## src/rtl/seq_restoring_divider_pkg.sv

```systemverilog
// Shared types and constants for the sequential restoring divider.
package div_pkg;
  typedef enum logic {IDLE, RUN} state_t;

  localparam int DIV_WIDTH_DEFAULT = 6;

  // The counter must be able to count the iterations 0..WIDTH-1.
  function automatic int ctr_w(input int w);
    return $clog2(w + 1);
  endfunction
endpackage

```

## src/rtl/seq_restoring_divider_if.sv

```systemverilog
// Start/busy/done handshake and operand/result bus of the divider.
interface seq_restoring_divider_if #(parameter int WIDTH = div_pkg::DIV_WIDTH_DEFAULT);
  logic             start;
  logic [WIDTH-1:0] dividend;
  logic [WIDTH-1:0] divisor;
  logic             busy;
  logic             done;
  logic [WIDTH-1:0] quotient;
  logic [WIDTH-1:0] remainder;
  logic             div_by_zero;

  modport master (output start, dividend, divisor,
                  input  busy, done, quotient, remainder, div_by_zero);
  modport slave  (input  start, dividend, divisor,
                  output busy, done, quotient, remainder, div_by_zero);
endinterface

```

## src/rtl/seq_restoring_divider_step.sv

```systemverilog
// One restoring-division iteration: shift in a dividend bit, trial subtract, restore on borrow.
module div_step #(parameter int WIDTH = 6) (
  input  logic [WIDTH-1:0] i_r,
  input  logic             i_q_msb,
  input  logic [WIDTH-1:0] i_d,
  output logic [WIDTH-1:0] o_r,
  output logic             o_qbit
);
  logic [WIDTH-1:0] w_rs;
  logic [WIDTH:0]   w_t;

  // R before the shift is always below 2^(WIDTH-1), so dropping its msb loses nothing.
  assign w_rs   = {i_r[WIDTH-2:0], i_q_msb};
  assign w_t    = {1'b0, w_rs} - {1'b0, i_d};
  assign o_qbit = ~w_t[WIDTH];
  assign o_r    = o_qbit ? w_t[WIDTH-1:0] : w_rs;
endmodule

```

## src/rtl/seq_restoring_divider.sv

```systemverilog
// Unsigned sequential restoring divider, one quotient bit per clock.
// DIVZERO_EARLY_EN: finish a zero-divisor request one cycle after acceptance.
module seq_restoring_divider
  import div_pkg::*;
#(
  parameter int WIDTH = DIV_WIDTH_DEFAULT
) (
  input  logic                  clk,
  input  logic                  rst,
  seq_restoring_divider_if.slave bus
);
  localparam int CTR_W = ctr_w(WIDTH);

  state_t           r_state, w_state;
  logic [WIDTH-1:0] r_r, w_r, r_q, w_q, r_d, w_d;
  logic [WIDTH-1:0] r_quot, w_quot, r_rem, w_rem;
  logic [CTR_W-1:0] r_ctr, w_ctr;
  logic             r_busy, w_busy, r_done, w_done, r_dbz, w_dbz;
  logic [WIDTH-1:0] w_step_r;
  logic             w_qbit, w_last;

  div_step #(.WIDTH(WIDTH)) u_step (
    .i_r    (r_r),
    .i_q_msb(r_q[WIDTH-1]),
    .i_d    (r_d),
    .o_r    (w_step_r),
    .o_qbit (w_qbit)
  );

  always_comb begin
    w_state = r_state;
    w_r     = r_r;
    w_q     = r_q;
    w_d     = r_d;
    w_ctr   = r_ctr;
    w_quot  = r_quot;
    w_rem   = r_rem;
    w_busy  = r_busy;
    w_dbz   = r_dbz;
    w_done  = 1'b0;
    w_last  = (r_ctr == CTR_W'(WIDTH - 1));
    case (r_state)
      IDLE: begin
        if (bus.start) begin
          w_q     = bus.dividend;
          w_d     = bus.divisor;
          w_r     = '0;
          w_ctr   = '0;
          w_dbz   = 1'b0;
          w_busy  = 1'b1;
          w_state = RUN;
        end
      end
      RUN: begin
`ifdef DIVZERO_EARLY_EN
        if (r_d == '0) begin
          // Q still holds the untouched dividend on the first RUN cycle.
          w_quot  = '1;
          w_rem   = r_q;
          w_dbz   = 1'b1;
          w_done  = 1'b1;
          w_busy  = 1'b0;
          w_state = IDLE;
        end else
`endif
        begin
          w_r   = w_step_r;
          w_q   = {r_q[WIDTH-2:0], w_qbit};
          w_ctr = r_ctr + CTR_W'(1);
          if (w_last) begin
            w_quot  = {r_q[WIDTH-2:0], w_qbit};
            w_rem   = w_step_r;
            w_dbz   = (r_d == '0);
            w_done  = 1'b1;
            w_busy  = 1'b0;
            w_state = IDLE;
          end
        end
      end
      default: w_state = IDLE;
    endcase
  end

  always_ff @(posedge clk or posedge rst) begin
    if (rst) begin
      r_state <= IDLE;
      r_r     <= '0;
      r_q     <= '0;
      r_d     <= '0;
      r_ctr   <= '0;
      r_quot  <= '0;
      r_rem   <= '0;
      r_busy  <= 1'b0;
      r_done  <= 1'b0;
      r_dbz   <= 1'b0;
    end else begin
      r_state <= w_state;
      r_r     <= w_r;
      r_q     <= w_q;
      r_d     <= w_d;
      r_ctr   <= w_ctr;
      r_quot  <= w_quot;
      r_rem   <= w_rem;
      r_busy  <= w_busy;
      r_done  <= w_done;
      r_dbz   <= w_dbz;
    end
  end

  assign bus.busy        = r_busy;
  assign bus.done        = r_done;
  assign bus.quotient    = r_quot;
  assign bus.remainder   = r_rem;
  assign bus.div_by_zero = r_dbz;
endmodule

```

## src/flat_wrapper.sv

```systemverilog
// flat-port wrapper written by rule: the top's interface ports become plain ports
module seq_restoring_divider_flat import div_pkg::*;
#(
  parameter int WIDTH = DIV_WIDTH_DEFAULT
)
  (clk, rst, bus_start, bus_dividend, bus_divisor, bus_busy, bus_done, bus_quotient, bus_remainder, bus_div_by_zero);
  seq_restoring_divider_if #(.WIDTH(WIDTH)) bus_i ();
  input  logic clk;
  input  logic rst;
  input wire logic [$bits(bus_i.start)-1:0] bus_start;
  input wire logic [$bits(bus_i.dividend)-1:0] bus_dividend;
  input wire logic [$bits(bus_i.divisor)-1:0] bus_divisor;
  output wire logic [$bits(bus_i.busy)-1:0] bus_busy;
  output wire logic [$bits(bus_i.done)-1:0] bus_done;
  output wire logic [$bits(bus_i.quotient)-1:0] bus_quotient;
  output wire logic [$bits(bus_i.remainder)-1:0] bus_remainder;
  output wire logic [$bits(bus_i.div_by_zero)-1:0] bus_div_by_zero;
  assign bus_i.start = bus_start;
  assign bus_i.dividend = bus_dividend;
  assign bus_i.divisor = bus_divisor;
  assign bus_busy = bus_i.busy;
  assign bus_done = bus_i.done;
  assign bus_quotient = bus_i.quotient;
  assign bus_remainder = bus_i.remainder;
  assign bus_div_by_zero = bus_i.div_by_zero;
  seq_restoring_divider #(.WIDTH(WIDTH)) u_core (.clk(clk), .rst(rst), .bus(bus_i));
endmodule
```

## config.mk

```make
export PLATFORM = ihp-sg13g2
export DESIGN_NAME = seq_restoring_divider_flat
export DESIGN_NICKNAME = d
export VERILOG_FILES = /design/src/rtl/seq_restoring_divider_pkg.sv /design/src/rtl/seq_restoring_divider_if.sv /design/src/rtl/seq_restoring_divider_step.sv /design/src/rtl/seq_restoring_divider.sv /design/src/flat_wrapper.sv
export SDC_FILE = /design/constraint.sdc
export NUM_CORES = 1
export LEC_CHECK = 0
export BUFFER_PORTS_ARGS = -buffer_cell sg13g2_buf_2
export CAP_MARGIN = 10
export CELL_PAD_IN_SITES_DETAIL_PLACEMENT = 1
export CELL_PAD_IN_SITES_GLOBAL_PLACEMENT = 2
export CORE_ASPECT_RATIO = 1.4
export CORE_UTILIZATION = 35
export CTS_BUF_LIST = sg13g2_buf_8
export DETAILED_ROUTE_END_ITERATION = 8
export PLACE_DENSITY_LB_ADDON = 0.1
export SETUP_SLACK_MARGIN = 0.5
export SYNTH_ARGS = -nofsm -noshare
export SYNTH_HDL_FRONTEND = slang
export SYNTH_SLANG_ARGS = --single-unit
```

## constraint.sdc

```tcl
create_clock -name clk -period 1.6 [get_ports clk]
set_input_delay 0.48 -clock clk [delete_from_list [all_inputs] [get_ports clk]]
set_output_delay 0.48 -clock clk [all_outputs]
set_load 0.02 [all_outputs]
```

==> impl_results.md, run 1 <==
* Status: completed
* Switching power at 1.61 mW
* Clock Skew at 2.57 ps
* H-tree levels at 3
* Syn Area/Cell at between 15 and 20 µm²
* Drt wl/cell at between 20 and 30 µm
* Share of layout cells above drive strength 1 at 0.259
* Initial antenna violation count at 0
* Max Clock Freq at around 720 MHz
* Max IR drop VDD at 0.00761 V
* Die height at 154 µm
* Worst EP arrival at 1440 ps
* Int Pwr at 3.35 mW
* Post-synthesis cell type count at 33
* Crit start category: flop
* Largest net degree at the start of global routing at 9
* Hpwl dp at 6100 µm
* Hold path startpoint: u_core.r_q[4]$_DFFE_PP0P_
* Number of port buffers at 29
* Comb power frac at 0.443
* Synthesized net count at 228
* Max-cap violations at 0
* Data required time of the worst path at between 1500 and 2000 ps
* Minimum clock period at between 1000 and 1500 ps
* DRC at 0
* Total GRT Usage at 0.0650
* #FFs+latches synth at 36
* Sequential fraction of the synthesis area at 0.496
* # diodes at 0
* Fin. Hold Viols at 0
* Worst-path clk slew at 30 ps
* Cell count after synthesis at 213
* Critical path launch point: u_core.r_d[0]$_DFFE_PP0P_
* TritonCTS clock tree: built
* Clock latency on the worst-skew pair at 170 ps
* First-pass GRT wire length at about 13,000 µm
* Grt ovf at 0
* Vias in the first global route at 1,884
* Cell Rows at 31
* Final ANT Viol Nets at 0
* Root Buffer Master: buf_8
* Initial core utilization at 0.359
* Vias per std cell at 6.11
* WL final at 8440 µm
* Placer Congestion at 0.488
* Pwr/cell area at 1120 nW/µm²
* Initial drt markers at 97
* R2R Path Start: u_core.r_d[0]$_DFFE_PP0P_
* CORE AREA at 9900 µm²
* Worst hold path class: flop to flop
* XOR/XNOR Fraction of Synth Area at 0.0123
* Number of clock sinks at 36
* Complex-gate fraction of the synthesized area at 0.146
* Fin Setup TNS at 0 ps
* Critical path peak fanout at 4
* Critical path class: flop to flop
* Total power at 4.96 mW
* Total CTS buffers at 9
* Hold_buf cts at 0
* Main combinational cell family by area after synthesis: simple AND/OR/NAND/NOR gates
* Max-fanout violation count at 0
* Pre-antenna DRT Iters at 4
* Simple-Gate Fraction of Synth Area at 0.221
* Worst setup EP type: flop
* Slew @ Worst Pin at 267 ps
* Mux cell area share after synthesis at 0.0787
* RSZ-0062 raised after global routing: true
* Max Root-Sink Buffers at 2
* Sequential share of power at 0.419
* Slew margin rel. at 0.893
* Final nets at 306
* Switching Fraction at 0.324
* Routed via count at 1,790
* Hold Worst Slack at about 290 ps
* I/O pin count at 30
* Synth warn at 1
* Synth Cell Area at roughly 3600 µm²
* Leak at 341 nW
* Synth Flop Type: dfrbpq_1
* Die Wd at approximately 120 µm
* Final setup viols at 0
* Tapcell Cnt at 0
* Max Slew Vio Count at 0
* Die area at 18,500 µm²
* Area grow syn2layout at 24.5%
* Clock share of power at 0.138
* Part of the cycle the worst path needs at 0.869
-- through the flow --
step           area (µm²)  utilization  worst slack (ps)  cells
6_report             4420        0.447               209    293
5_1_grt              4420        0.447               127    293
4_1_cts              4290        0.433               194    280
3_5_place_dp         3900        0.394              71.0    255
3_3_place_gp         3900        0.394               183    255
2_1_floorplan        3560            -               268    213
-- what timing repair did --
action                     CTS  global route
pin swaps                   10            13
gates resized for setup     13            10
setup endpoints to repair   17            22
setup buffers               12            13
-- power groups by stage --
| stage | combinational (mW) | sequential, mW | clock, mW |
|---|---|---|---|
| global route | 2.41 | 2.12 | 0.735 |
| global placement | 1.74 | 2.07 | 0 |
| detailed placement | 1.78 | 2.09 | 0 |
| CTS | 2.00 | 2.09 | 0.699 |
| floorplan | 1.23 | 2.11 | 0 |
| finish | 2.20 | 2.08 | 0.686 |
-- cells in the final DEF (no fill, tap or decap), drive strengths merged, types with 4 or more instances in the layout --
cell,count
nand2,24
nor3,6
inv,16
a21o,4
a22oi,4
a221oi,6
dfrbpq,36
nor4,4
o21ai,25
buf,86
nand4,4
mux2,15
nand3,6
nor2,10
nand3b,5
a21oi,12
nand2b,6
nor2b,14
-- worst max-delay path: stages (launching register included) --
cell and delay [ps]:
dfrbpq_2 180, nor2b_2 110, a221oi_1 80, buf_2 110
buf_1 70, buf_1 60, buf_1 60, or3_2 160
a221oi_1 180, xnor2_1 150, o21ai_1 100
-- state kept, by name, summed over array words and instances (netlist names), 3 cells and up --
name / cells
u_core.r_q: 6
u_core.bus.quotient: 6
u_core.r_r: 5
u_core.r_d: 6
u_core.bus.remainder: 6
u_core.r_ctr: 3
-- cells in the mapped netlist (6+ instances only) --
library cell | count | area (µm²)
a21oi_1 | 12 | 109
a221oi_1 | 6 | 87.1
buf_1 | 7 | 50.8
dfrbpq_1 | 36 | 1760
inv_1 | 12 | 65.3
mux2_1 | 11 | 200
nand2_1 | 23 | 167
nand3_1 | 6 | 54.4
nor2_1 | 10 | 72.6
nor2b_1 | 13 | 118
o21ai_1 | 25 | 227
-- cells by family after synthesis --
| kind of cell | count (synthesis) |
|---|---|
| XOR/XNOR | 3 |
| AO/OA/AOI/OAI | 51 |
| flip-flops | 36 |
| multiplexers | 15 |
| AND/OR/NAND/NOR | 86 |
| buffers and inverters | 22 |
-- area by class of cell --
cell class,count,area [µm²]
clock buffer,9,212
multi-input combinational,155,1670
inverter,12,70.8
clock inverter,4,21.8
fill,698,5480
sequential,36,1780
timing repair buffer,77,677
-- final timing paths --
path / end / slack [ps] / cells past startpoint
max in group asynchronous: u_core.r_r[1]$_DFFE_PP0P_ / 690 / 3
setup / recovery: u_core.bus.remainder[3]$_DFFE_PP0P_ / 210 / 10
min in group asynchronous: u_core.r_q[0]$_DFFE_PP0P_ / 570 / 2
hold reg to reg: u_core.r_q[5]$_DFFE_PP0P_ / 290 / 2
hold / removal: u_core.r_q[5]$_DFFE_PP0P_ / 290 / 2
setup reg to reg: u_core.bus.remainder[3]$_DFFE_PP0P_ / 210 / 10
-- metal layers --
layer	wire [µm]	GRT usage	share of wire
Metal2	5210	0.180	0.62
Metal4	60	0	0.0071
Metal3	3170	0.0892	0.38
Metal5	0	0	0
No activity file was read; power rests on OpenSTA's default activity.
==> inputs of run 2 (changes only) <==
ABC_AREA = 1   (was not set)
CORE_ASPECT_RATIO = not set   (was 1.4)
==> run 2 against run 1 <==
- utilization rose by 1.7 points
- final cell count fell by 8.9%
- highest routed layer unchanged
- critical endpoint is now u_core.r_r[3]$_DFFE_PP0P_
- critical path depth rose by 3
==> impl_results.md, run 2 <==
* Drt wl/cell at 24.0 µm (-17%)
* Post-synth top area share at 0.570 (+0.0733)
* Routed via count at 1,495 (-16%)
* Final nets at 280 (-8.5%)
* Crit start category: flop
* Die area at 16,700 µm² (-10%)
* CP peak stage delay at 210 ps (+30 ps)
* WL Metal4 at 212 µm (+250%)
* CORE AREA at 8490 µm² (-14%)
* Part of the cycle the worst path needs at 0.797 (-0.0727)
* Max IR drop VDD at 0.00715 V (-6.1%)
* Hpwl dp at 4500 µm (-26%)
* Slew @ Worst Pin at 226 ps (-41.0 ps)
* Synthesized net count at 199 (-13%)
* Vias in the first global route at 1,656 (-12%)
* Int Pwr at 2.86 mW (-15%)
* Slew margin rel. at 0.910 (+0.0164)
* Total GRT Usage at 0.0574 (-0.00754)
* Synth warn at 1 (unchanged)
* Syn Area/Cell at 16.8 µm² (+0.86%)
* Pwr/cell area at 1040 nW/µm² (-6.9%)
* Placer Congestion at 0.470 (-3.8%)
* Fin. Hold Viols at 0 (unchanged)
* Status: completed
* Number of port buffers at 29 (unchanged)
* Initial antenna violation count at 0 (unchanged)
* Filler cells at 601 (-14%)
* Final setup viols at 0 (unchanged)
* Critical Path Most Common Cell: buf_2
* First-pass GRT wire length at 10,200 µm (-21%)
* Post-synthesis cell type count at 24 (-27%)
* H-tree levels at 3 (unchanged)
* Max Slew Vio Count at 0 (unchanged)
* Metal3 Wirelength at 2910 µm (-8.1%)
* Comb power frac at 0.360 (-0.083)
* Sequential share of power at 0.476 (+0.057)
* Top Family by Delay on Critical Path: simple AND/OR/NAND/NOR gates
* WL final at 6420 µm (-24%)
* DRT Metal2 WL at 3290 µm (-37%)
* DRC at 0 (unchanged)
* Vias per std cell at 5.60 (-8.3%)
* Total CTS buffers at 9 (unchanged)
* Leak at 281 nW (-17%)
* Most common cell in the netlist: nand2_1
* Most frequent cells in the layout: nand2_1, buf_2, buf_1
* Initial drt markers at 65 (-33%)
* Fin Setup TNS at 0 ps (unchanged)
* Max-cap violations at 0 (unchanged)
* Final ANT Viol Nets at 0 (unchanged)
* Layout Cells excl Fill at 267 (-8.9%)
* Tapcell Cnt at 0 (unchanged)
* Crit path buf inv count at 5 (+1)
* Register area at 1770 µm² (-0.31%)
* Worst setup EP type: flop
* Synth Cell Area at 3100 µm² (-13%)
* Hold_buf cts at 0 (unchanged)
* Largest net degree at the start of global routing at 9 (unchanged)
* Minimum clock period at 1270 ps (-116 ps)
* Grt ovf at 0 (unchanged)
* Fin util at 0.463 (+0.0166)
* Switching Fraction at 0.304 (-0.0198)
* Max-fanout violation count at 0 (unchanged)
* TritonCTS clock tree: built
* I/O pin count at 30 (unchanged)
* Critical path peak fanout at 4 (unchanged)
* CP cell instances: nor2_2, o21ai_1, nand2_1, nand2_2, buf_1, buf_1, buf_2, buf_2, buf_2, xnor2_1, nand2_2, nand3_1, nand2_1
* Number of clock sinks at 36 (unchanged)
* Synth Flop Type: dfrbpq_1
* # diodes at 0 (unchanged)
* Multi-input logic area at 1220 µm² (-27%)
* RSZ-0062 raised after global routing: true
* DP Cell Count at 223 (-13%)
* Switching power at 1.25 mW (-22%)
* Clock Skew at 2.51 ps (-0.0574 ps)
* #FFs+latches synth at 36 (unchanged)
* Data required time of the worst path at 1650 ps (about the same)
* Cell count after synthesis at 184 (-14%)
* Most common cell after layout, fill and taps aside: nand2_1
* Die height at 129 µm (-16%)
* Max Clock Freq at 784 MHz (+9.1%)
* Critical-path top delay cell: dfrbpq_2
* Clock share of power at 0.164 (+0.026)
* Cell Rows at 24 (-23%)
* Top cells by count, synth: nand2_1, dfrbpq_1, nand3_1
* Max Root-Sink Buffers at 2 (unchanged)
* Share of layout cells above drive strength 1 at 0.288 (+0.0290)
* Clock latency on the worst-skew pair at 170 ps (about the same)
* Critical path class: flop to flop
* Top cells by area, synth: dfrbpq_1, nand2_1, nand3_1
* Initial core utilization at 0.365 (+0.00566)
* Worst-path clk slew at 30 ps (about the same)
* Pre-antenna DRT Iters at 4 (unchanged)
* Sequential fraction of the synthesis area at 0.570 (+0.0733)
* Worst hold path class: flop to flop
* Worst EP arrival at 1330 ps (-110 ps)
* Post-synth top area cell: dfrbpq_1
* Root Buffer Master: buf_8
* Die Wd at 129 µm (+7.4%)
* Area grow syn2layout at 27.1%
## run 2: cell types whose count changed after synthesis, sizes merged, moves of 5 or more
cell	delta
nand3	+11
mux2	-9
nor2b	-13
a221oi	-6
nand2	+37
nand3b	-5
buf	-6
o21ai	-21
## run 2: power by group through the flow
stage               clock [mW]  sequential (mW)  combinational, mW
finish                   0.675             1.95               1.48
global route             0.737             1.99               1.65
CTS                      0.691             1.95               1.37
detailed placement           0             1.95               1.20
global placement             0             1.94               1.18
floorplan                    0             2.00              0.805
## run 2: cell type report
type,instances,share of cell area
clock inverters,4,0.00553
repair buffers,74,0.155
inverters,15,0.0263
multi-input cells,129,0.309
clock buffers,9,0.0539
flip-flops and latches,36,0.450
## run 2: per-layer routing
metal | share of wire | GRT usage | vias up
Metal3 | 0.45 | 0.0921 | 26
Metal2 | 0.51 | 0.140 | 687
Metal1 | - | - | 782
Metal4 | 0.033 | 0.00373 | 0
Metal5 | 0 | 0 | -
## run 2: stage by stage
stage | power (mW) | cell area (µm²) | hold slack, ps | worst slack, ps
floorplan | 2.80 | 3100 | 264 | 455
global placement | 3.12 | 3410 | 278 | 312
detailed placement | 3.15 | 3410 | 284 | 229
CTS | 4.02 | 3850 | 292 | 410
global route | 4.38 | 3940 | 307 | 206
finish | 4.11 | 3940 | 289 | 325
## run 2: worst paths after layout
check	endpoint	from	depth (start not counted)	slack, ps
setup reg to reg	u_core.r_r[3]$_DFFE_PP0P_	u_core.r_r[0]$_DFFE_PP0P_	13	330
min in group asynchronous	u_core.bus.quotient[1]$_DFFE_PP0P_	rst	2	580
max in group asynchronous	u_core.r_r[1]$_DFFE_PP0P_	rst	4	640
setup / recovery	u_core.r_r[3]$_DFFE_PP0P_	u_core.r_r[0]$_DFFE_PP0P_	13	330
hold / removal	u_core.r_ctr[2]$_DFFE_PP0P_	u_core.r_ctr[2]$_DFFE_PP0P_	1	290
hold reg to reg	u_core.r_ctr[2]$_DFFE_PP0P_	u_core.r_ctr[2]$_DFFE_PP0P_	1	290
## run 2: what timing repair did
| item | in CTS | in global routing |
|---|---|---|
| pin swaps | 8 | 6 |
| endpoints found under the setup margin | 19 | 21 |
| gates resized for setup | 8 | 15 |
| setup buffers | 26 | 5 |
## run 2: cells by family (layout without fill, tap and decap cells)
| logic type | after synthesis | after routing | synth area share |
|---|---|---|---|
| and+or+nand+nor | 101 | 101 | 0.268 |
| DFF | 36 | 36 | 0.570 |
| buffers and inverters | 19 | 102 | 0.0487 |
| AOI/OAI and AO/OA | 15 | 15 | 0.0451 |
| xor gates and xnor gates | 7 | 7 | 0.0328 |
| muxes | 6 | 6 | 0.0352 |
==> inputs of run 3 (changes only) <==
ABC_AREA = 0   (was 1)
clock period = 1.03 ns   (was 1.6 ns; I/O delays follow)
==> run 3 against run 2 <==
- the flow now finishes with violations (negative setup slack)
- sequential power up 67%
- register-to-register slack worse by 750 ps
- sequential share of layout area down 13 points
- power up 130%
- worst setup slack worse by 750 ps
- via count up 39%
- global-route usage up 1.6 points
- clock-buffer cell count unchanged
- final cell count up 34%
- hold slack better by 9.8 ps
- clock power up 61%
==> impl_results.md, run 3 (synthesis results as in run 1) <==
* Status: finished, violations left
* Failing checks: negative setup slack
* Pwr/cell area at 1640 nW/µm² (+57%)
* Worst setup EP type: flop
* Vias per std cell at 5.81 (+3.8%)
* Number of port buffers at 29 (unchanged)
* Die area at 18,400 µm² (+11%)
* Initial core utilization at 0.360 (-0.00421)
* Area post-placement at 4400 µm² (+29%)
* Most frequent cells in the layout: buf_1, buf_8, buf_2
* Part of the cycle the worst path needs at 1.42 (+0.619)
* Most common cell after layout, fill and taps aside: buf_1
* CORE AREA at 9860 µm² (+16%)
* Multi-input logic area at 1730 µm² (+42%)
* Total GRT Usage at 0.0730 (+0.0156)
* Cell Rows at 26 (+8.3%)
* Initial antenna violation count at 0 (unchanged)
* Total power at 9.39 mW (+130%)
* Worst-path clk slew at 30 ps (about the same)
* Max Slew Vio Count at 0 (unchanged)
* Root Buffer Master: buf_8
* Tapcell Cnt at 0 (unchanged)
* WL final at 9640 µm (+50%)
* Clock Skew at 4.93 ps (+2.42 ps)
* Clock share of power at 0.116 (-0.048)
* Int Pwr at 6.43 mW (+120%)
* First-pass GRT wire length at 14,700 µm (+45%)
* Share of layout cells above drive strength 1 at 0.377 (+0.0887)
* Post-layout worst setup margin at -428 ps (-753 ps)
* Switching power at 2.96 mW (+140%)
* Max Root-Sink Buffers at 2 (unchanged)
* Comb power frac at 0.538 (+0.178)
* Hpwl dp at 6530 µm (+45%)
* Critical path peak fanout at 3 (-1)
* TritonCTS clock tree: built
* Final setup viols at 13 (+13)
* Hold Worst Slack at 299 ps (+9.78 ps)
* Leak at 278 nW (-1.1%)
* Switching Fraction at 0.316 (+0.0115)
* Max-fanout violation count at 0 (unchanged)
* Slew margin rel. at 0.912 (+0.00226)
* Critical-path top delay cell: a221oi_1
* Initial drt markers at 97 (+49%)
* Max IR drop VDD at 0.0111 V (+56%)
* Vias in the first global route at 2,173 (+31%)
* Fin. Hold Viols at 0 (unchanged)
* Area grow syn2layout at 61.1%
* Total CTS buffers at 9 (unchanged)
* Slew @ Worst Pin at 221 ps (-5.66 ps)
* Number of clock sinks at 36 (unchanged)
* Worst hold path class: input port to flop
* Sequential share of power at 0.346 (-0.130)
* Die height at 136 µm (+5.2%)
* Final ANT Viol Nets at 0 (unchanged)
* Critical path class: flop to flop
* Final nets at 369 (+32%)
* Max Clock Freq at 686 MHz (-13%)
* Register area at 1810 µm² (+2.0%)
* H-tree levels at 3 (unchanged)
* Filler cells at 639 (+6.3%)
* Clock latency on the worst-skew pair at 170 ps (about the same)
* # diodes at 0 (unchanged)
* Largest net degree at the start of global routing at 9 (unchanged)
* CP cell instances: nand2b_2, a221oi_1, buf_2, nor3_2, a221oi_1, buf_2, mux2_2, nand2b_1
* DRC at 0 (unchanged)
* Hold_buf cts at 0 (unchanged)
* Routed via count at 2,080 (+39%)
* Data required time of the worst path at 1080 ps (-570 ps)
* Minimum clock period at 1460 ps (+183 ps)
* Grt ovf at 0 (unchanged)
* CP peak stage delay at 220 ps (about the same)
* Crit start category: flop
* Pre-antenna DRT Iters at 4 (unchanged)
* Placer Congestion at 0.498 (+5.9%)
* RSZ-0062 raised after global routing: true
* I/O pin count at 30 (unchanged)
* Final instance area at 5720 µm² (+45%)
* Die Wd at 136 µm (+5.2%)
* Drt wl/cell at 26.9 µm (+12%)
* Max-cap violations at 0 (unchanged)
* Worst EP arrival at 1510 ps (+180 ps)
[run 3: cell count changes in the layout (fill, tap and decap cells not counted), sizes merged, moves of 4 or more]
cell	change
a221oi	+6
a22oi	+4
buf	+66
mux2	+9
nand2	-37
nand3	-11
nand3b	+5
nor2b	+13
nor3	+4
o21ai	+21
xnor2	-4
[run 3: layer usage]
metal	share of wire	GRT usage	wire, µm
Metal2	0.60	0.205	5810
Metal5	0	0	0
Metal4	0.027	0	261
Metal3	0.37	0.0997	3570
[run 3: what timing repair did]
item | 4_1_cts | 5_1_grt
endpoints found under the hold margin | 0 | 0
pin swaps | 12 | 12
setup endpoints to repair | 83 | 51
resized for setup | 82 | 22
setup buffers | 28 | 16
[run 3: stage by stage]
stage	TNS, ps	setup slack [ps]	util	std cells
floorplan	-2090	-302	-	213
global placement	-2620	-252	0.446	299
detailed placement	-3460	-325	0.446	299
CTS	-3670	-337	0.553	342
global route	-5760	-487	0.581	358
finish	-4790	-428	0.581	358
[run 3: layout make-up]
| type | instances | share of cell area |
|---|---|---|
| Timing Repair Buffer | 140 | 0.322 |
| Sequential cell | 36 | 0.316 |
| Multi-Input combinational cell | 155 | 0.301 |
| Clock buffer | 9 | 0.0371 |
| Inverter | 12 | 0.0184 |
| Clock inverter | 6 | 0.00571 |
[run 3: path summary, 6_finish.rpt]
path	from	end	slack [ps]	cells after the start
max	u_core.r_d[1]$_DFFE_PP0P_	u_core.r_r[2]$_DFFE_PP0P_	-430	8
min	bus_divisor[3]	u_core.r_d[3]$_DFFE_PP0P_	300	3
max reg2reg	u_core.r_d[1]$_DFFE_PP0P_	u_core.r_r[2]$_DFFE_PP0P_	-430	8
min reg2reg	u_core.r_q[1]$_DFFE_PP0P_	u_core.r_q[2]$_DFFE_PP0P_	300	2
max in group asynchronous	rst	u_core.r_ctr[2]$_DFFE_PP0P_	510	3
min in group asynchronous	rst	u_core.r_d[0]$_DFFE_PP0P_	360	2
[run 3: power by group through the flow]
stage	registers [mW]	clock network, mW	logic, mW
floorplan	3.29	0	2.07
global placement	3.13	0	3.31
detailed placement	3.15	0	3.48
CTS	3.25	1.09	4.56
global route	3.30	1.16	5.46
finish	3.25	1.09	5.06
[run 3: worst max-delay path, delay by kind of cell, from the launching register on]
family / cells / cell delay [ps]
multiplexers: 1 / 180
AO/OA/AOI/OAI: 2 / 430
flip-flops: 1 / 190
buffers and inverters: 2 / 290
AND/OR/NAND/NOR: 3 / 240
